$ cat src/rtl/hazard_stall_ctrl.sv
// Load-use interlock, taken-branch squash and destination-tag pipe for the 5-stage pipeline.
// Also exports the EX/MEM/WB write tags that the forwarding selector compares against.
//
// state    | meaning
// ST_RUN   | normal issue; interlock on load-use, squash on a taken branch
// ST_FLUSH | squashing IF/ID after a taken branch, fcnt_q cycles left
module hazard_stall_ctrl #(
   parameter int REG_W        = 5,
   parameter int FLUSH_CYCLES = 2,
   parameter int CNT_W        = 16
) (
   input  logic             clk,
   input  logic             rst,
   input  logic             id_valid,
   input  logic [REG_W-1:0] id_rs,
   input  logic [REG_W-1:0] id_rt,
   input  logic             id_use_rs,
   input  logic             id_use_rt,
   input  logic [REG_W-1:0] id_rw,
   input  logic             id_regwr,
   input  logic             id_load,
   input  logic             br_taken,
   output logic             stall_pc,
   output logic             stall_id,
   output logic             bubble_ex,
   output logic             flush_if,
   output logic             flush_id,
   output logic [REG_W-1:0] ex_rw,
   output logic [REG_W-1:0] mem_rw,
   output logic [REG_W-1:0] wb_rw,
   output logic [CNT_W-1:0] stall_cnt,
   output logic [CNT_W-1:0] flush_cnt
);

   typedef enum logic {ST_RUN, ST_FLUSH} state_t;

   localparam int FC_W = (FLUSH_CYCLES > 1) ? $clog2(FLUSH_CYCLES) : 1;
   localparam logic [FC_W-1:0] FC_LOAD = FC_W'(FLUSH_CYCLES - 1);

   state_t           state_q, state_d;
   logic [FC_W-1:0]  fcnt_q, fcnt_d;
   logic [REG_W-1:0] ex_rw_q, ex_rw_d, mem_rw_q, mem_rw_d, wb_rw_q, wb_rw_d;
   logic             ex_regwr_q, ex_regwr_d, mem_regwr_q, mem_regwr_d, wb_regwr_q, wb_regwr_d;
   logic             ex_load_q, ex_load_d;
   logic [CNT_W-1:0] stall_cnt_q, stall_cnt_d, flush_cnt_q, flush_cnt_d;

   logic load_use, flush, stall;

   always_comb begin
      load_use = ex_load_q && ex_regwr_q && (ex_rw_q != '0) && id_valid &&
                 ((id_use_rs && (id_rs == ex_rw_q)) || (id_use_rt && (id_rt == ex_rw_q)));
      // A taken branch squashes the dependent instruction, so it overrides the interlock.
      flush = br_taken || (state_q == ST_FLUSH);
      stall = load_use && !flush;
   end

   assign stall_pc  = stall;
   assign stall_id  = stall;
   assign bubble_ex = stall || flush;
   assign flush_if  = flush;
   assign flush_id  = flush;

   assign ex_rw     = ex_regwr_q  ? ex_rw_q  : '0;
   assign mem_rw    = mem_regwr_q ? mem_rw_q : '0;
   assign wb_rw     = wb_regwr_q  ? wb_rw_q  : '0;
   assign stall_cnt = stall_cnt_q;
   assign flush_cnt = flush_cnt_q;

   always_comb begin
      state_d = state_q;
      fcnt_d  = fcnt_q;
      if (br_taken) begin
         if (FLUSH_CYCLES > 1) begin
            state_d = ST_FLUSH;
            fcnt_d  = FC_LOAD;
         end else begin
            state_d = ST_RUN;
         end
      end else if (state_q == ST_FLUSH) begin
         if (fcnt_q == FC_W'(1)) state_d = ST_RUN;
         fcnt_d = fcnt_q - FC_W'(1);
      end
   end

   always_comb begin
      if (id_valid && !bubble_ex) begin
         ex_rw_d    = id_rw;
         ex_regwr_d = id_regwr;
         ex_load_d  = id_load;
      end else begin
         ex_rw_d    = '0;
         ex_regwr_d = 1'b0;
         ex_load_d  = 1'b0;
      end
      mem_rw_d    = ex_rw_q;
      mem_regwr_d = ex_regwr_q;
      wb_rw_d     = mem_rw_q;
      wb_regwr_d  = mem_regwr_q;
   end

   always_comb begin
      stall_cnt_d = stall_cnt_q;
      flush_cnt_d = flush_cnt_q;
      if (stall && (stall_cnt_q != '1))    stall_cnt_d = stall_cnt_q + CNT_W'(1);
      if (br_taken && (flush_cnt_q != '1)) flush_cnt_d = flush_cnt_q + CNT_W'(1);
   end

   always_ff @(posedge clk or posedge rst) begin
      if (rst) begin
         state_q     <= ST_RUN;
         fcnt_q      <= '0;
         ex_rw_q     <= '0;
         ex_regwr_q  <= 1'b0;
         ex_load_q   <= 1'b0;
         mem_rw_q    <= '0;
         mem_regwr_q <= 1'b0;
         wb_rw_q     <= '0;
         wb_regwr_q  <= 1'b0;
         stall_cnt_q <= '0;
         flush_cnt_q <= '0;
      end else begin
         state_q     <= state_d;
         fcnt_q      <= fcnt_d;
         ex_rw_q     <= ex_rw_d;
         ex_regwr_q  <= ex_regwr_d;
         ex_load_q   <= ex_load_d;
         mem_rw_q    <= mem_rw_d;
         mem_regwr_q <= mem_regwr_d;
         wb_rw_q     <= wb_rw_d;
         wb_regwr_q  <= wb_regwr_d;
         stall_cnt_q <= stall_cnt_d;
         flush_cnt_q <= flush_cnt_d;
      end
   end

endmodule

$ cat config.mk
export PLATFORM = ihp-sg13g2
export DESIGN_NAME = hazard_stall_ctrl
export DESIGN_NICKNAME = d
export VERILOG_FILES = /design/src/rtl/hazard_stall_ctrl.sv
export SDC_FILE = /design/constraint.sdc
export NUM_CORES = 1
export LEC_CHECK = 0
export BUFFER_PORTS_ARGS = -buffer_cell sg13g2_buf_4
export CORE_MARGIN = 20
export CORE_UTILIZATION = 30
export DETAILED_ROUTE_END_ITERATION = 16
export PLACE_DENSITY = 0.58
export SLEW_MARGIN = 25
export SYNTH_ARGS = -nofsm -noshare
export SYNTH_HDL_FRONTEND = slang
export SYNTH_SLANG_ARGS = --single-unit
$ cat constraint.sdc
create_clock -name clk -period 1.92 [get_ports clk]
set_input_delay 0.192 -clock clk [delete_from_list [all_inputs] [get_ports clk]]
set_output_delay 0.192 -clock clk [all_outputs]
set_load 0.02 [all_outputs]
$ cat ihp-sg13g2_excerpts/config.mk
# Excerpt of ihp-sg13g2/config.mk
# A value set with ?= is a default, which the design's own settings replace.
export DONT_USE_CELLS += \
sg13g2_lgcp_1 \
sg13g2_sighold \
sg13g2_slgcp_1 \
sg13g2_dfrbp_2
export CORE_MARGIN ?= 17.5
export PLACE_DENSITY ?= 0.65
export MIN_ROUTING_LAYER    ?= Metal2
export MAX_ROUTING_LAYER    ?= Metal5
$ cat ihp-sg13g2_excerpts/tech.lef
# Excerpt of ihp-sg13g2/lef/sg13g2_tech.lef
LAYER Metal1
  TYPE ROUTING ;
  DIRECTION HORIZONTAL ;
  PITCH 0.42 ;
  WIDTH 0.16 ;
END Metal1
LAYER Metal2
  TYPE ROUTING ;
  DIRECTION VERTICAL ;
  PITCH 0.48 ;
  WIDTH 0.20 ;
END Metal2
LAYER Metal3
  TYPE ROUTING ;
  DIRECTION HORIZONTAL ;
  PITCH 0.42 ;
  WIDTH 0.20 ;
END Metal3
LAYER Metal4
  TYPE ROUTING ;
  DIRECTION VERTICAL ;
  PITCH 0.48 ;
  WIDTH 0.20 ;
END Metal4
LAYER Metal5
  TYPE ROUTING ;
  DIRECTION HORIZONTAL ;
  PITCH 0.42 ;
  WIDTH 0.20 ;
END Metal5
# Excerpt of ihp-sg13g2/lef/sg13g2_stdcell.lef
SITE CoreSite
  CLASS CORE ;
  SIZE 0.48 BY 3.78 ;
END CoreSite
$ cat ihp-sg13g2_excerpts/setRC.tcl
# Excerpt of ihp-sg13g2/setRC.tcl
# kohm/um and pF/um, for estimates until the routed wires are extracted.
set_layer_rc -layer Metal2 -resistance 2.53519E-03 -capacitance 1.69121E-04
set_layer_rc -layer Metal3 -resistance 1.54329E-03 -capacitance 1.82832E-04
set_layer_rc -layer Metal4 -resistance 6.31424E-04 -capacitance 1.66454E-04
set_layer_rc -layer Metal5 -resistance 6.84051E-04 -capacitance 8.57431E-05
set_wire_rc -signal -resistance 2.07259E-03 -capacitance 1.73072E-04
set_wire_rc -clock -resistance 2.48603E-03 -capacitance 1.44812E-04
$ cat ihp-sg13g2_excerpts/cells.lib
/* Parts of the Liberty data used for synthesis and timing (excerpt, values as in the source). It
   holds, for a selection of cell families, the type with the most total area after synthesis (run
   1). Some cells of the worst setup path after synthesis (run 1) are included. Some of that path's
   arcs have their delay table, in full. Other cells, attributes and tables are omitted. */
/* ihp-sg13g2/lib/sg13g2_stdcell_typ_1p20V_25C.lib */
library (sg13g2_stdcell_typ_1p20V_25C) {
  delay_model : table_lookup;
  capacitive_load_unit (1,pf);
  leakage_power_unit : "1pW";
  time_unit : "1ns";
  voltage_unit : "1V";
  input_threshold_pct_fall : 50;
  input_threshold_pct_rise : 50;
  nom_temperature : 25;
  nom_voltage : 1.2;
  output_threshold_pct_fall : 50;
  output_threshold_pct_rise : 50;
  slew_lower_threshold_pct_fall : 20;
  slew_lower_threshold_pct_rise : 20;
  slew_upper_threshold_pct_fall : 80;
  slew_upper_threshold_pct_rise : 80;
  operating_conditions (sg13g2_stdcell_typ_1p20V_25C) {
    process : 1;
    temperature : 25;
    voltage : 1.2;
  }
  lu_table_template (TIMING_DELAY_7x7ds1) {
    variable_1 : input_net_transition;
    variable_2 : total_output_net_capacitance;
  }
  cell (sg13g2_and2_1) {
    area : 9.072;
    cell_leakage_power : 137.61;
    pin (X) {
      direction : "output";
      function : "(A*B)";
      max_capacitance : 0.3;
    }
    pin (A) {
      direction : "input";
      capacitance : 0.00254256;
    }
    pin (B) {
      direction : "input";
      capacitance : 0.00253612;
    }
  }
  cell (sg13g2_buf_1) {
    area : 7.2576;
    pin (X) {
      direction : "output";
      function : "A";
      max_capacitance : 0.3;
      timing () {
        related_pin : "A";
        timing_sense : positive_unate;
        timing_type : combinational;
        cell_rise (TIMING_DELAY_7x7ds1) {
          index_1 ("0.0186, 0.0966, 0.174, 0.3294, 0.6408, 1.263, 2.5074");
          index_2 ("0.001, 0.0234, 0.039, 0.0648, 0.108, 0.18, 0.3");
          values ( \
            "0.0497009, 0.115315, 0.158891, 0.230819, 0.350969, 0.551218, 0.884669", \
            "0.0829743, 0.149228, 0.192875, 0.26469, 0.385024, 0.585176, 0.91895", \
            "0.103788, 0.170779, 0.214343, 0.286279, 0.406452, 0.606907, 0.940268", \
            "0.132908, 0.202704, 0.246186, 0.317797, 0.437829, 0.63809, 0.971759", \
            "0.172056, 0.249008, 0.292117, 0.363637, 0.483223, 0.683356, 1.01661", \
            "0.224761, 0.315172, 0.358203, 0.429152, 0.5489, 0.747993, 1.08054", \
            "0.295565, 0.406667, 0.45348, 0.525325, 0.64542, 0.845755, 1.1786" \
          );
        }
      }
    }
    pin (A) {
      direction : "input";
      capacitance : 0.00226339;
    }
  }
  cell (sg13g2_dfrbpq_1) {
    area : 48.9888;
    cell_leakage_power : 510.516;
    pin (Q) {
      direction : "output";
      function : "IQ";
      max_capacitance : 0.3;
    }
    pin (CLK) {
      direction : "input";
      capacitance : 0.00276968;
    }
    pin (D) {
      direction : "input";
      capacitance : 0.00141962;
    }
    pin (RESET_B) {
      direction : "input";
      capacitance : 0.00508666;
    }
    ff (IQ,IQN) {
      clear : "RESET_B'";
      clocked_on : "CLK";
      next_state : "D";
    }
  }
  cell (sg13g2_nor2_1) {
    area : 7.2576;
    cell_leakage_power : 82.9235;
    pin (Y) {
      direction : "output";
      function : "!(A+B)";
      max_capacitance : 0.3;
    }
    pin (A) {
      direction : "input";
      capacitance : 0.00304068;
    }
    pin (B) {
      direction : "input";
      capacitance : 0.00291906;
    }
  }
  cell (sg13g2_nor2b_1) {
    area : 9.072;
    pin (Y) {
      direction : "output";
      function : "!(A+!B_N)";
      max_capacitance : 0.3;
      timing () {
        related_pin : "A";
        timing_sense : negative_unate;
        timing_type : combinational;
        cell_rise (TIMING_DELAY_7x7ds1) {
          index_1 ("0.0186, 0.0966, 0.174, 0.3294, 0.6408, 1.263, 2.5074");
          index_2 ("0.001, 0.0234, 0.039, 0.0648, 0.108, 0.18, 0.3");
          values ( \
            "0.035322, 0.168088, 0.258256, 0.406608, 0.655046, 1.06863, 1.75833", \
            "0.0582541, 0.20336, 0.293643, 0.442558, 0.691437, 1.1055, 1.79641", \
            "0.0706163, 0.236802, 0.328509, 0.477004, 0.725775, 1.13966, 1.83025", \
            "0.0874777, 0.29499, 0.396034, 0.549591, 0.798989, 1.21307, 1.90281", \
            "0.110197, 0.382883, 0.507566, 0.682776, 0.945476, 1.363, 2.05223", \
            "0.139934, 0.503086, 0.664438, 0.88547, 1.19399, 1.64713, 2.34657", \
            "0.178388, 0.659803, 0.878622, 1.17002, 1.56731, 2.11396, 2.89765" \
          );
        }
      }
    }
    pin (A) {
      direction : "input";
      capacitance : 0.00292348;
    }
    pin (B_N) {
      direction : "input";
      capacitance : 0.00226593;
    }
  }
  cell (sg13g2_xnor2_1) {
    area : 14.5152;
    cell_leakage_power : 194.767;
    pin (Y) {
      direction : "output";
      function : "!(A^B)";
      max_capacitance : 0.3;
    }
    pin (A) {
      direction : "input";
      capacitance : 0.00562179;
    }
    pin (B) {
      direction : "input";
      capacitance : 0.00508831;
    }
  }
}
The excerpt's cells in the synthesized netlist (run 1)
{ "synth_cell_usage": {"columns": ["cell", "count", "area_um2"], "rows": [
  ["dfrbpq_1", 53, 2596.4],
  ["and2_1", 24, 217.7],
  ["xnor2_1", 15, 217.7],
  ["nor2_1", 20, 145.2],
  ["nor2b_1", 2, 18.1],
  ["buf_1", 2, 14.5],
  ["types not in the excerpt (22)", 119, 1279.1],
  ["total", 235, 4488.8]
]} }

Cell delays on the worst setup path before layout (run 1)
OpenSTA, ideal clock, no wires.
{ "synth_launch": {"kind": "register to output", "launch_clock_arrival_ns": 0.0000} }
{ "synth_arcs": {"columns": ["cell", "arc", "edge_in_out", "in_slew_ns", "fanout", "load_cap_pF", "cell_delay_ns"], "rows": [
  ["dfrbpq_1", "CLK to Q", "rise to fall", 0.0000, 5, 0.0177, 0.1861],
  ["xor2_1", "A to X", "fall to fall", 0.0623, 1, 0.0030, 0.1095],
  ["nor4_1", "A to Y", "fall to rise", 0.0455, 1, 0.0031, 0.1494],
  ["a22oi_1", "A1 to Y", "rise to fall", 0.1167, 1, 0.0036, 0.0939],
  ["buf_4", "A to X", "fall to fall", 0.0636, 9, 0.0338, 0.1070],
  ["buf_4", "A to X", "fall to fall", 0.0414, 10, 0.0277, 0.0920],
  ["nor2b_1", "A to Y", "fall to rise", 0.0365, 3, 0.0250, 0.1854],
  ["buf_1", "A to X", "rise to rise", 0.2210, 1, 0.0200, 0.1701]
]} }
{ "synth_path_end": {"arrival_ns": 1.0935, "t_required_ns": 1.7280, "setup_slack_ns": 0.6345} }

==> results by stage, run 1 <==
Hold path:
- The path with the worst hold slack has its endpoint at ex_regwr_q.
- The cell depth of the worst min-delay path is 3.
- The startpoint identified for the worst hold timing path is id_regwr.
- The tightest min-delay check is of the input port to flip-flop type.

STA:
- Measured against its own limit, the worst slew margin works out to 83.8%.
- The clock period could shrink to 1.64 ns.
- The achievable frequency is 609 MHz.
- The worst-margin pin slew is 0.406 ns.
- The count of final max-slew check failures is 0.
- The number of setup violations in the final report is 0.
- The number of max-fanout violations in the final report is 0.
- The fraction of the cycle the final worst path needs is 85.5%.
- The maximum clock skew at final layout is 0.00506 ns.
- Setup repair after global routing left no endpoint under its margin.
- The total negative slack is 0 ns.
- The minimum hold slack is 0.0959 ns.
- The final hold violation count is 0.

Power:
- The worst-case IR drop observed on VDD is 6.84 mV.
- The ratio of total power to cell area is 414 mW/mm^2.
- The total power after layout is 2.38 mW.
- Summed over all cells, the static leakage comes to 570 nW.

Clocking:
- The TritonCTS clock tree is done.
- The post-cts gate resize count is 0.
- The buffer levels on the longest clock path is 2.
- The register clock-pin slew on the reported worst setup and hold paths is 0.05 ns.
- The cell at the root of the clock tree is sg13g2_buf_4.
- The number of setup buffers added after CTS is 0.
- The H-tree generated during clock tree synthesis spans 3 levels.
- The clock latency on the worst-skew pair is 0.24 ns.
- The clock net in this run drives a total of 53 sinks.
- In this run, CTS created clock tree buffers numbering 9.
- For this design, the CTS-stage hold fixing added 0 buffers.

Routing:
- The number of nets still failing antenna checks after routing is 0.
- The detailed router finished its first iteration with 67 violations.
- For this block, the via count after detailed routing is 1831.
- The total wire length after detailed routing is 8500 um.
- For this run, design rule violations remaining after detail routing come to 0.
- The first detailed-routing pass ran for 4 iterations.
- After detailed routing, the number of vias per cell comes to 5.55.
- After detailed routing, the average wire length per cell comes to 25.7 um.

Floorplanning:
- The die outline height is 162 um.
- The count of inserted tapcells is 0.
- Pin placement for this block handled 75 I/O pins.
- The die outline area is 0.0263 sq mm.
- Once the floorplan was initialized, standard cells occupied 31.4% of the core.
- The standard cell core area is 0.0143 sq mm.
- Measured along the x axis, the die boundary spans 162 um.
- The number of rows in the core area is 31.

Synth:
- The net count of the mapped netlist is 258.
- The most repeated cell in the gate-level netlist after synthesis is sg13g2_dfrbpq_1.
- By area the synthesized netlist is led by sg13g2_dfrbpq_1 58%, sg13g2_xnor2_1 4.9%, sg13g2_xor2_1 4.9%.
- In this run the biggest area consumer among cell types represents 57.8% of the synthesized area.
- In the synthesized netlist the dominant register cell turns out to be sg13g2_dfrbpq_1.
- In this run, synthesis produced a sequential element count of 53.
- The number of synthesis warnings is 1.
- The number of unique standard cell types used by synthesis is 28.
- The library cell occupying the most area in the post-synthesis netlist is sg13g2_dfrbpq_1.
- Synthesis produced a netlist whose cell count is 235.
- The cell area after synthesis is 0.00449 sq mm.
- Of the synthesized area, sequential elements account for 57.8%.
- By count the netlist is led by 53 x sg13g2_dfrbpq_1, 24 x sg13g2_and2_1, 21 x sg13g2_inv_1.
- A synthesized cell averages 19.1 sq um.

Worst setup path:
- The worst setup path is captured at an output pin.
- The worst endpoint data arrival time is 1.45 ns.
- The slack of the worst reg-to-reg path is 0.41 ns.
- Counting cells, the worst reg-to-reg path comes to 6.
- The startpoint-to-endpoint class of the critical path is flip-flop to output pin.
- The worst setup path is launched from a flip-flop.
- The highest net fanout along the worst path is 8.
- Data on the critical path is required at its endpoint by 1.73 ns.
- The endpoint of the most critical register-to-register path is stall_cnt[3].
- The startpoint of the worst register-to-register path is ex_rw_q[4].

Status:
- The flow ran to the end, and the final reports show no timing, DRC or antenna violations.

Final layout:
- Of the cells placed in the final design, the portion with a size suffix greater than 1 is 27.0%.
- The area added between synthesis and finish is 28.2%.
- The number of antenna diodes in the final layout is 0.
- Once layout is complete, the cells apart from fillers number 330.
- The net count reported at finish is 352.

Place:
- In this run, placement finished with an instance count of 318.
- The detailed placement HPWL is 6900 um.
- In this run the tool buffered the top-level ports with 74 buffer cells.
- Routability-driven placement finished with a final weighted congestion of 0.516.

GRT:
- The overflow left after global routing is 0.
- Entering global routing, the biggest net connects 9 pins.
- The via count of the first global-routing pass is 2048.
- The first-pass GRT wire length is 13500 um.
- The global-route usage over all layers is 4.65%.
- The number of antenna violations at the first check in global routing is 0.

Flow run:
- The tool flagged a number of max-cap violations equal to 0.
## through the flow
step	instance area, sq um	utilization [%]	setup slack, ns
3_5_place_dp	5610	39.2	0.405
3_3_place_gp	5610	39.2	0.419
4_1_cts	5750	40.3	0.250
5_1_grt	5750	40.3	0.0569
6_report	5750	40.3	0.278
2_1_floorplan	4490	-	0.592
## flip-flops by register name, indices dropped and copies added, names as in the netlist
signal	cells
ex_regwr_q	1
stall_cnt	16
wb_regwr_q	1
state_q	1
ex_rw_q	5
flush_cnt	16
fcnt_q	1
mem_regwr_q	1
mem_rw_q	5
wb_rw_q	5
ex_load_q	1
## per-layer routing
metal   wire [um]  part of all wire, %  up-vias  global-route usage (%)
Metal1          -                    -     1013                       -
Metal2       4860                   57      803                    11.7
Metal3       3580                   42       15                    7.44
Metal4         55                 0.65        0                       0
Metal5          0                    0        -                       0
## worst max-delay path, cell delays in order, from the launching register on
cell and delay [ns]:
sg13g2_dfrbpq_1 0.22, sg13g2_xor2_1 0.12, sg13g2_nor4_1 0.19, sg13g2_a22oi_1 0.31, sg13g2_nor2b_1 0.20, sg13g2_buf_4 0.16
## worst max path at each step
stage,start,end,slack [ns],cells after the start
final,ex_rw_q[4],stall_id,0.28,5
after global routing,ex_rw_q[4],stall_id,0.06,5
after global placement,id_rt[0],stall_cnt[10],0.42,8
after detailed placement,id_rt[4],stall_cnt[3],0.41,7
after CTS,ex_rw_q[0],stall_id,0.25,5
after floorplan,rst,ex_load_q,0.59,1
## power by group
part	switching, mW	internal [mW]	total [mW]
Clock	0.233	0.178	0.411
Combinational	0.139	0.160	0.300
Sequential	0.0709	1.60	1.67
Total	0.443	1.94	2.38
## logic make-up after synthesis
| group | after synthesis | synth area share (%) |
|---|---|---|
| AO/OA/AOI/OAI | 13 | 2.87 |
| multiplexers | 3 | 1.21 |
| AND/OR/NAND/NOR | 110 | 24.5 |
| XOR/XNOR | 30 | 9.70 |
| flip-flops | 53 | 57.8 |
| buffers and inverters | 26 | 3.84 |
## cell usage in the layout, fill, tap and decap left out, drive strengths merged
| cell | synthesis | routed |
|---|---|---|
| buf | 5 | 97 |
| dfrbpq | 53 | 53 |
| and2 | 24 | 24 |
| inv | 21 | 24 |
| nor2 | 20 | 20 |
| xor2 | 15 | 15 |
| xnor2 | 15 | 15 |
| nor4 | 9 | 9 |
| nand2 | 8 | 8 |
| nor3 | 8 | 8 |
| nand4 | 7 | 7 |
| nand3 | 7 | 7 |
| and4 | 5 | 5 |
| o21ai | 5 | 5 |
| nand2b | 5 | 5 |
| nand3b | 5 | 5 |
| a21oi | 4 | 4 |
| or2 | 4 | 4 |
| and3 | 3 | 3 |
| mux2 | 3 | 3 |
| a22oi | 2 | 2 |
| or3 | 2 | 2 |
| nor2b | 2 | 2 |
| a21o | 2 | 2 |
| or4 | 1 | 1 |
## cell type report
cell class,instances,area [sq um]
clock inverter,3,16.3
inverter,21,114
sequential,53,2600
timing repair buffer,88,1180
multi-input combinational,156,1720
clock buffer,9,131
fill,875,8530
No activity file was read; power rests on OpenSTA's default activity.
==> inputs of run 2 (changes only) <==
- GPL_TIMING_DRIVEN: unset -> 0
==> run 2 against run 1 <==
- critical path depth increased by 4
- clock power hardly changed
- global-route usage about the same
- fmax is 4.1% lower
- clock skew about the same
- via count down 0.93%
- highest routed layer unchanged
==> results by stage, run 2 (synthesized netlist as in run 1, its figures left out) <==
STA:
- The number of max-fanout violations in the final report was 0 (unchanged).
- The clock period minus final worst setup slack is 1.71 ns (+0.0704 ns).
- The number of setup violations in the final report is 0 (unchanged).
- The final hold violation count is 0 (unchanged).
- The relative slew slack is 87.2% (+3.4 points).
- The count of final max-slew check failures is 0 (unchanged).
- The worst-margin pin slew is 0.321 ns (-0.0849 ns).
- Setup repair after global routing left no endpoint under its margin.
- The fraction of the cycle the final worst path needs is 89.2% (+3.7 points).
- The achievable frequency is 584 MHz (-4.1%).
- The maximum clock skew at final layout is 0.00496 ns (-0.000107 ns).
- The total negative slack is 0 ns (unchanged).

Place:
- The count of buffers from port buffering was 74 (unchanged).
- The detailed placement HPWL was 6880 um (-0.22%).
- The weighted congestion reported at the end of routability-driven placement is 0.516 (about the same).

Worst setup path:
- The element type at the critical path end is an output pin.
- The critical-path cell with the highest stage delay is sg13g2_dfrbpq_1.
- The worst setup path is launched from a flip-flop.
- The worst endpoint data arrival time is 1.52 ns (+0.07 ns).
- The highest net fanout along the worst path is 8 (unchanged).
- The delay of the slowest cell on the worst path is 0.23 ns (-0.08 ns).
- The endpoint of the most critical register-to-register path is stall_cnt[1].
- The cell count along the critical path is 9 (+4).
- The slack of the worst reg-to-reg path was 0.40 ns (about the same).
- The most common cell type on the critical path is sg13g2_buf_4.
- The category of cells accounting for the largest share of critical-path delay is buffers and inverters.
- The worst path buffer plus inverter count is 5 (+4).
- Traced cell by cell, the critical path runs through xor2_1 > nor4_1 > a22oi_1 > buf_4 > buf_2 > buf_4 > nor2b_1 > buf_1 > buf_4.
- The startpoint of the worst register-to-register path is ex_rw_q[0].
- The length in cells of the worst reg-to-reg path was 9 (+3).
- The required time at the worst-slack endpoint is 1.73 ns (about the same).
- The startpoint-to-endpoint class of the critical path is flip-flop to output pin.

Final layout:
- From synthesis to final layout, the design area changed by 29.2%.
- The most common cell after layout, fill and taps aside is sg13g2_buf_4.
- The fill cell instance count of the final layout was 889 (+1.6%).
- In the layout the commonest cells are 86 x sg13g2_buf_4, 52 x sg13g2_dfrbpq_1, 24 x sg13g2_and2_1, 24 x sg13g2_inv_1, 20 x sg13g2_nor2_1.
- The ratio of cells with drive above 1 in the final layout is 28.2% (+1.3 points).
- The net count reported at finish is 355 (+0.85%).
- The antenna diode count is 0 (unchanged).

Clocking:
- The number of buffers created by CTS is 9 (unchanged).
- The clock latency on the worst-skew pair came to 0.23 ns (about the same).
- The register clock-pin slew on the reported worst setup and hold paths was 0.05 ns (about the same).
- TritonCTS built the clock tree.
- The buffer levels on the longest clock path is 2 (unchanged).
- The sink count of the clock tree came to 53 (unchanged).
- The number of hold buffers added after CTS is 0 (unchanged).
- The cell at the root of the clock tree is sg13g2_buf_4.
- The number of levels in the clock H-tree is 3 (unchanged).
- The number of setup buffers added after CTS came to 0 (unchanged).

Routing:
- The post-detailed-route via-to-cell ratio is 5.45 (-1.8%).
- The number of nets still failing antenna checks after routing is 0 (unchanged).
- The detailed-routing iteration count for the pre-antenna-repair pass is 4 (unchanged).
- The number of DRC violations after detailed routing is 0 (unchanged).
- The routed wire length per instance is 25.9 um (+0.65%).
- Routed signal wires occupy layers up through Metal4.
- The routed wire length on Metal4 was 42 um (-24%).
- The total wire length after detailed routing is 8630 um (+1.6%).
- The wire length on Metal2 was 4840 um (-0.35%).
- The DRC violation total after the first TritonRoute iteration is 62 (-7.5%).
- The wire length on Metal3 is 3740 um (+4.6%).
- The vias after detailed routing is 1814 (-0.93%).

GRT:
- The global-route usage over all layers is 4.61% (-0.038 points).
- The first-pass GRT wire length is 13300 um (-1.5%).
- The via count of the first global-routing pass was 1931 (-5.7%).
- The overflow left after global routing came to 0 (unchanged).
- The number of antenna violations at the first check in global routing is 0 (unchanged).
- The largest net degree at the start of global routing is 9 (unchanged).

Status:
- The flow ran to the end, and the final reports show no timing, DRC or antenna violations.

Floorplanning:
- The die outline area is 0.0263 sq mm (unchanged).
- The count of inserted tapcells was 0 (unchanged).
- The number of placed I/O pins is 75 (unchanged).
- The die outline height is 162 um (unchanged).
- The starting utilization of the core area is 31.4% (unchanged).
- The die span in x is 162 um (unchanged).
- The number of rows in the core area is 31 (unchanged).
- The standard cell core area is 0.0143 sq mm (unchanged).

Power:
- The total power after layout came to 2.38 mW (about the same).
- The ratio of total power to cell area is 410 mW/mm^2 (-0.76%).
- The leakage power is 563 nW (-1.2%).
- The peak supply drop is 6.77 mV (-1.1%).

Flow run:
- The reported max-cap violation count came to 0 (unchanged).

Hold path:
- The sink of the worst hold path is ex_rw_q[3].
- The path class of the tightest hold or removal check is input port to flip-flop.
- The startpoint of the tightest hold check path is id_rw[3].
- The cell depth of the worst min-delay path is 3 (unchanged).
## run 2: changes by cell type in the layout (fill, tap and decap cells not counted), sizes merged
| cell | change |
|---|---|
| buf | +3 |
## run 2: layout make-up
cell class,count,area (sq um),area share (%)
clock inverters,3,16.3,0.282
inverters,21,114,1.97
clock buffers,9,131,2.25
flip-flops and latches,53,2600,44.8
multi-input cells,156,1720,29.7
repair buffers,86,1160,20.1
plain buffers,5,58.1,1.00
## run 2: per-layer routing
layer / global-route usage, % / vias up
Metal2: 11.6 / 786
Metal5: 0 / -
Metal1: - / 1018
Metal3: 7.39 / 10
Metal4: 0 / 0
## run 2: what timing repair did
| item | 4_1_cts | 5_1_grt |
|---|---|---|
| endpoints found under the hold margin | 0 | 0 |
| resized for setup | 0 | 2 |
| setup endpoints to repair | 0 | 2 |
## run 2: report_power, final
part,total [mW],internal (mW),switching [mW]
logic,0.302,0.161,0.141
clock network,0.413,0.178,0.235
registers,1.67,1.60,0.0678
## run 2: metrics by stage
| step | area (sq um) | instances | utilization, % | hold slack, ns | worst slack, ns |
|---|---|---|---|---|---|
| 2_1_floorplan | 4490 | 235 | - | 0.192 | 0.592 |
| 3_3_place_gp | 5560 | 309 | 38.9 | 0.194 | 0.152 |
| 3_5_place_dp | 5650 | 321 | 39.5 | 0.197 | 0.328 |
| 4_1_cts | 5800 | 333 | 40.6 | 0.0863 | 0.0844 |
| 5_1_grt | 5800 | 333 | 40.6 | 0.0733 | 0.0474 |
| 6_report | 5800 | 333 | 40.6 | 0.104 | 0.208 |
## run 2: worst register-to-register path: cells and delay by family (launching register included)
family / cells / stage delay [ns]
AO/OA/AOI/OAI: 1 / 0.12
XOR/XNOR: 2 / 0.24
buffers and inverters: 4 / 0.47
flip-flops: 1 / 0.23
AND/OR/NAND/NOR: 2 / 0.33
## run 2: how the worst max path moves through the flow
stage / to / slack [ns] / startpoint
floorplan: ex_load_q / 0.59 / rst
global placement: stall_cnt[1] / 0.15 / rst
detailed placement: stall_cnt[1] / 0.33 / id_rt[0]
CTS: stall_pc / 0.08 / ex_rw_q[3]
global route: stall_pc / 0.05 / ex_rw_q[0]
finish: stall_pc / 0.21 / ex_rw_q[0]
==> inputs of run 3 (changes only) <==
- ABC_AREA: unset -> 1
- CTS_BUF_LIST: unset -> sg13g2_buf_8
- PLACE_DENSITY: 0.58 -> 0.57
==> run 3 against run 2 <==
- fmax is 5.7% lower
- core utilization is 2.3 points higher
- die area is 5.7% higher
- sequential power fell by 4%
- register-to-register slack worse by 0.30 ns
- combinational power fell by 26%
- final cell count up 39%
- largest cell class unchanged
- largest power group unchanged
==> results by stage, run 3 <==
Power:
- The ratio of total power to cell area came to 375 mW/mm^2 (-8.6%).
- The switching part of the total is 17.3% (-1.3 points).
- The combinational share of power is 9.1% (-3.6 points).
- The sequential power share is 65.5% (-4.5 points).
- The total power after layout is 2.45 mW (+3.1%).
- The clock share of power is 25.3% (+8.0 points).
- The peak supply drop is 4.56 mV (-33%).
- The leakage power is 584 nW (+3.7%).
- The internal power consumption is 2.03 mW (+4.8%).
- The switching power is 0.424 mW (-4.2%).

Floorplanning:
- The die span in x is 167 um (+2.8%).
- The number of placed I/O pins is 75 (unchanged).
- The count of inserted tapcells is 0 (unchanged).
- The number of rows in the core area was 32 (+3.2%).
- The starting utilization of the core area was 31.6% (+0.20 points).
- The die outline area is 0.0278 sq mm (+5.7%).
- The die outline height is 167 um (+2.8%).
- The standard cell core area was 0.0153 sq mm (+6.9%).

Clocking:
- The clock latency on the worst-skew pair is 0.18 ns (-0.05 ns).
- The buffer levels on the longest clock path was 2 (unchanged).
- TritonCTS built the clock tree.
- The number of levels in the clock H-tree is 3 (unchanged).
- The sink count of the clock tree came to 53 (unchanged).
- The cell at the root of the clock tree is sg13g2_buf_8.
- The number of buffers created by CTS was 9 (unchanged).
- The number of hold buffers added after CTS came to 0 (unchanged).
- The register clock-pin slew on the reported worst setup and hold paths is 0.03 ns (-0.02 ns).

Routing:
- The number of DRC violations after detailed routing was 0 (unchanged).
- The total wire length after detailed routing was 10700 um (+24%).
- The wire length on Metal3 is 4590 um (+23%).
- The DRC violation total after the first TritonRoute iteration is 91 (+47%).
- The routed wire length per instance is 23.1 um (-11%).
- The vias after detailed routing is 2416 (+33%).
- The number of nets still failing antenna checks after routing is 0 (unchanged).
- The post-detailed-route via-to-cell ratio is 5.22 (-4.2%).
- The routed wire length on Metal4 was 126 um (+200%).
- The wire length on Metal2 was 5960 um (+23%).
- The detailed-routing iteration count for the pre-antenna-repair pass is 4 (unchanged).

Place:
- The count of buffers from port buffering is 74 (unchanged).
- The detailed placement HPWL is 8210 um (+19%).
- The worst slack after detailed placement came to -0.213 ns (-0.541 ns).
- The weighted congestion reported at the end of routability-driven placement was 0.538 (+4.3%).

Synth:
- The sequential cell area fraction in the yosys report is 53.8% (-4.1 points).
- The average cell area after synthesis is 14.9 sq um (-22%).
- The number of unique standard cell types used by synthesis is 22 (-21%).
- sg13g2_nand2_1 is the most common cell in the netlist.
- The cell area after synthesis is 0.00483 sq mm (+7.6%).
- The most used flip-flop cell after synthesis is sg13g2_dfrbpq_1.
- Sorting the synthesized cells by area gives the leading types as sg13g2_dfrbpq_1 54%, sg13g2_nand2_1 14%, sg13g2_nand3_1 6.0%.
- The net count of the mapped netlist came to 347 (+34%).
- Counting instances in the post-synthesis netlist gives the leading cell types as 90 x sg13g2_nand2_1, 53 x sg13g2_dfrbpq_1, 52 x sg13g2_inv_1.
- The synthesized instance count is 324 (+38%).
- The synthesized flop and latch total is 53 (unchanged).
- The number of synthesis warnings is 1 (unchanged).
- The synthesized design spends more area on one cell type than any other, namely sg13g2_dfrbpq_1.
- The area share of the largest cell type after synthesis was 53.8% (-4.1 points).

GRT:
- The largest net degree at the start of global routing is 9 (unchanged).
- The via count of the first global-routing pass came to 2484 (+29%).
- The number of antenna violations at the first check in global routing was 0 (unchanged).
- The overflow left after global routing was 0 (unchanged).
- The global-route usage over all layers was 5.26% (+0.65 points).
- The first-pass GRT wire length was 16600 um (+25%).

Worst setup path:
- In this run the critical register-to-register path is captured at flush_cnt[1].
- The largest individual stage delay along the critical path comes from the cell sg13g2_dfrbpq_1.
- The delay of the slowest cell on the worst path is 0.23 ns (about the same).
- The most common cell type on the critical path is sg13g2_nor3_2.
- The worst endpoint data arrival time is 1.88 ns (+0.36 ns).
- Broken down by cell family, the worst path's largest delay share belongs to simple AND/OR/NAND/NOR gates.
- The highest net fanout along the worst path is 8 (unchanged).
- The element type at the critical path end is a flip-flop.
- The type of element launching the critical path is a flip-flop.
- The signal on the critical path passes through nand2_2 > nor3_2 > nand4_1 > buf_2 > nor3_2 > nand4_1 > nor3_2 > nand3_1 > buf_1 > buf_4 > buf_1 > nand3_1 > nand2_1.
- The required time at the worst-slack endpoint is 1.98 ns (+0.25 ns).
- The worst path buffer plus inverter count is 4 (-1).
- The worst register-to-register path begins at flush_cnt[1].
- The length in cells of the worst reg-to-reg path came to 13 (+4).
- The critical path in this run is classified as flip-flop to flip-flop.
- The slack of the worst reg-to-reg path is 0.10 ns (-0.30 ns).

Flow run:
- The reported max-cap violation count is 0 (unchanged).

STA:
- The worst-margin pin slew is 0.246 ns (-0.0751 ns).
- The final worst slack is 0.104 ns (-0.103 ns).
- The count of final max-slew check failures came to 0 (unchanged).
- The achievable frequency is 551 MHz (-5.7%).
- The final hold violation count is 0 (unchanged).
- The maximum clock skew at final layout is 0.00306 ns (-0.00189 ns).
- The relative slew slack is 90.2% (+3.0 points).
- The number of max-fanout violations in the final report is 0 (unchanged).
- The fraction of the cycle the final worst path needs is 94.6% (+5.4 points).
- The clock period minus final worst setup slack is 1.82 ns (+0.103 ns).
- The number of setup violations in the final report is 0 (unchanged).

Final layout:
- The ratio of cells with drive above 1 in the final layout was 22.7% (-5.6 points).
- In the layout the commonest cells are 90 x sg13g2_nand2_1, 78 x sg13g2_buf_4, 55 x sg13g2_inv_1, 55 x sg13g2_buf_1, 49 x sg13g2_dfrbpq_1.
- Relative to the synthesized area, the layout overhead comes to 35.6%.
- The sequential cell area in the final layout is 0.00260 sq mm (+0.21%).
- The antenna diode count is 0 (unchanged).
- Leaving out fill and tap cells, the most frequent cell in the layout is sg13g2_nand2_1.
- The multi-input combinational cell area is 0.00187 sq mm (+8.8%).
- The fill cell instance count of the final layout is 942 (+6.0%).
- The net count reported at finish is 485 (+37%).

Hold path:
- The worst hold path begins at id_regwr.
- The path with the worst hold slack has its endpoint at ex_regwr_q.
- The cell depth of the worst min-delay path is 2 (-1).
- The worst hold-check path type is input port to flip-flop.

Status:
- The flow ran to the end, and the final reports show no timing, DRC or antenna violations.
==> run 3: changes by cell type after synthesis, sizes merged, moves of 6 or more <==
cell,previous run,this run
nor4,9,2
and2,24,2
inv,21,52
xnor2,15,9
nor2b,2,10
nand2,8,94
nand3,7,32
xor2,15,8
==> run 3: metal layers <==
| layer | share of wire, % | track usage (%) | up-vias |
|---|---|---|---|
| Metal3 | 43 | 8.30 | 25 |
| Metal2 | 56 | 13.2 | 1062 |
| Metal5 | 0 | 0 | - |
| Metal1 | - | - | 1329 |
| Metal4 | 1.2 | 0.113 | 0 |
==> run 3: what timing repair did <==
action,4_1_cts,5_1_grt
setup buffers,17,21
pin swaps,2,9
setup endpoints to repair,21,24
gates resized for setup,2,8
==> run 3: worst max path at each step <==
stage                 startpoint            to  slack, ns  cells past startpoint
floorplan           flush_cnt[0]  flush_cnt[6]       0.33                     11
global placement    stall_cnt[1]  stall_cnt[7]       0.09                     11
detailed placement  stall_cnt[1]  stall_cnt[2]      -0.21                     13
CTS                 stall_cnt[0]  stall_cnt[8]      0.002                     21
global route        flush_cnt[1]  flush_cnt[0]      -0.02                     13
finish              flush_cnt[1]  flush_cnt[1]       0.10                     13
==> run 3: layout make-up <==
cell class	instances	area share (%)
Buffer	9	1.25
Inverter	52	4.32
Multi-Input combinational cell	210	28.6
Clock buffer	9	3.24
Clock inverter	3	0.250
Timing Repair Buffer	127	22.6
Sequential cell	53	39.8
==> run 3: power groups by stage <==
stage | clock [mW] | sequential [mW] | combinational (mW)
2_1_floorplan | 0 | 1.64 | 0.0864
3_3_place_gp | 0 | 1.63 | 0.217
3_5_place_dp | 0 | 1.62 | 0.229
4_1_cts | 0.646 | 1.61 | 0.230
5_1_grt | 0.690 | 1.61 | 0.249
6_report | 0.622 | 1.61 | 0.224
==> run 3: per-stage QoR <==
stage	TNS [ns]	std cells	utilization [%]	instance area (sq um)	hold WS, ns
2_1_floorplan	0	324	-	4830	0.193
5_1_grt	-0.0742	463	42.9	6540	0.141
3_5_place_dp	-1.96	415	39.5	6030	0.197
6_report	0	463	42.9	6540	0.163
4_1_cts	0	444	41.8	6380	0.150
3_3_place_gp	0	398	38.7	5900	0.197
==> run 3: cell families after synthesis <==
logic type                count (synthesis)  synth area share, %
and+or+nand+nor                         184                 31.8
buffers and inverters                    61                 7.55
DFF                                      53                 53.8
xor gates and xnor gates                 17                 5.11
AOI/OAI and AO/OA                         9                 1.73
==> run 3: worst reg2reg max path, stage delays in order (launching register included) <==
cell,delay (ns)
sg13g2_dfrbpq_1,0.23
sg13g2_nand2_2,0.09
sg13g2_nor3_2,0.09
sg13g2_nand4_1,0.10
sg13g2_buf_2,0.12
sg13g2_nor3_2,0.12
sg13g2_nand4_1,0.18
sg13g2_nor3_2,0.17
sg13g2_nand3_1,0.13
sg13g2_buf_1,0.11
sg13g2_buf_4,0.08
sg13g2_buf_1,0.14
sg13g2_nand3_1,0.07
sg13g2_nand2_1,0.06
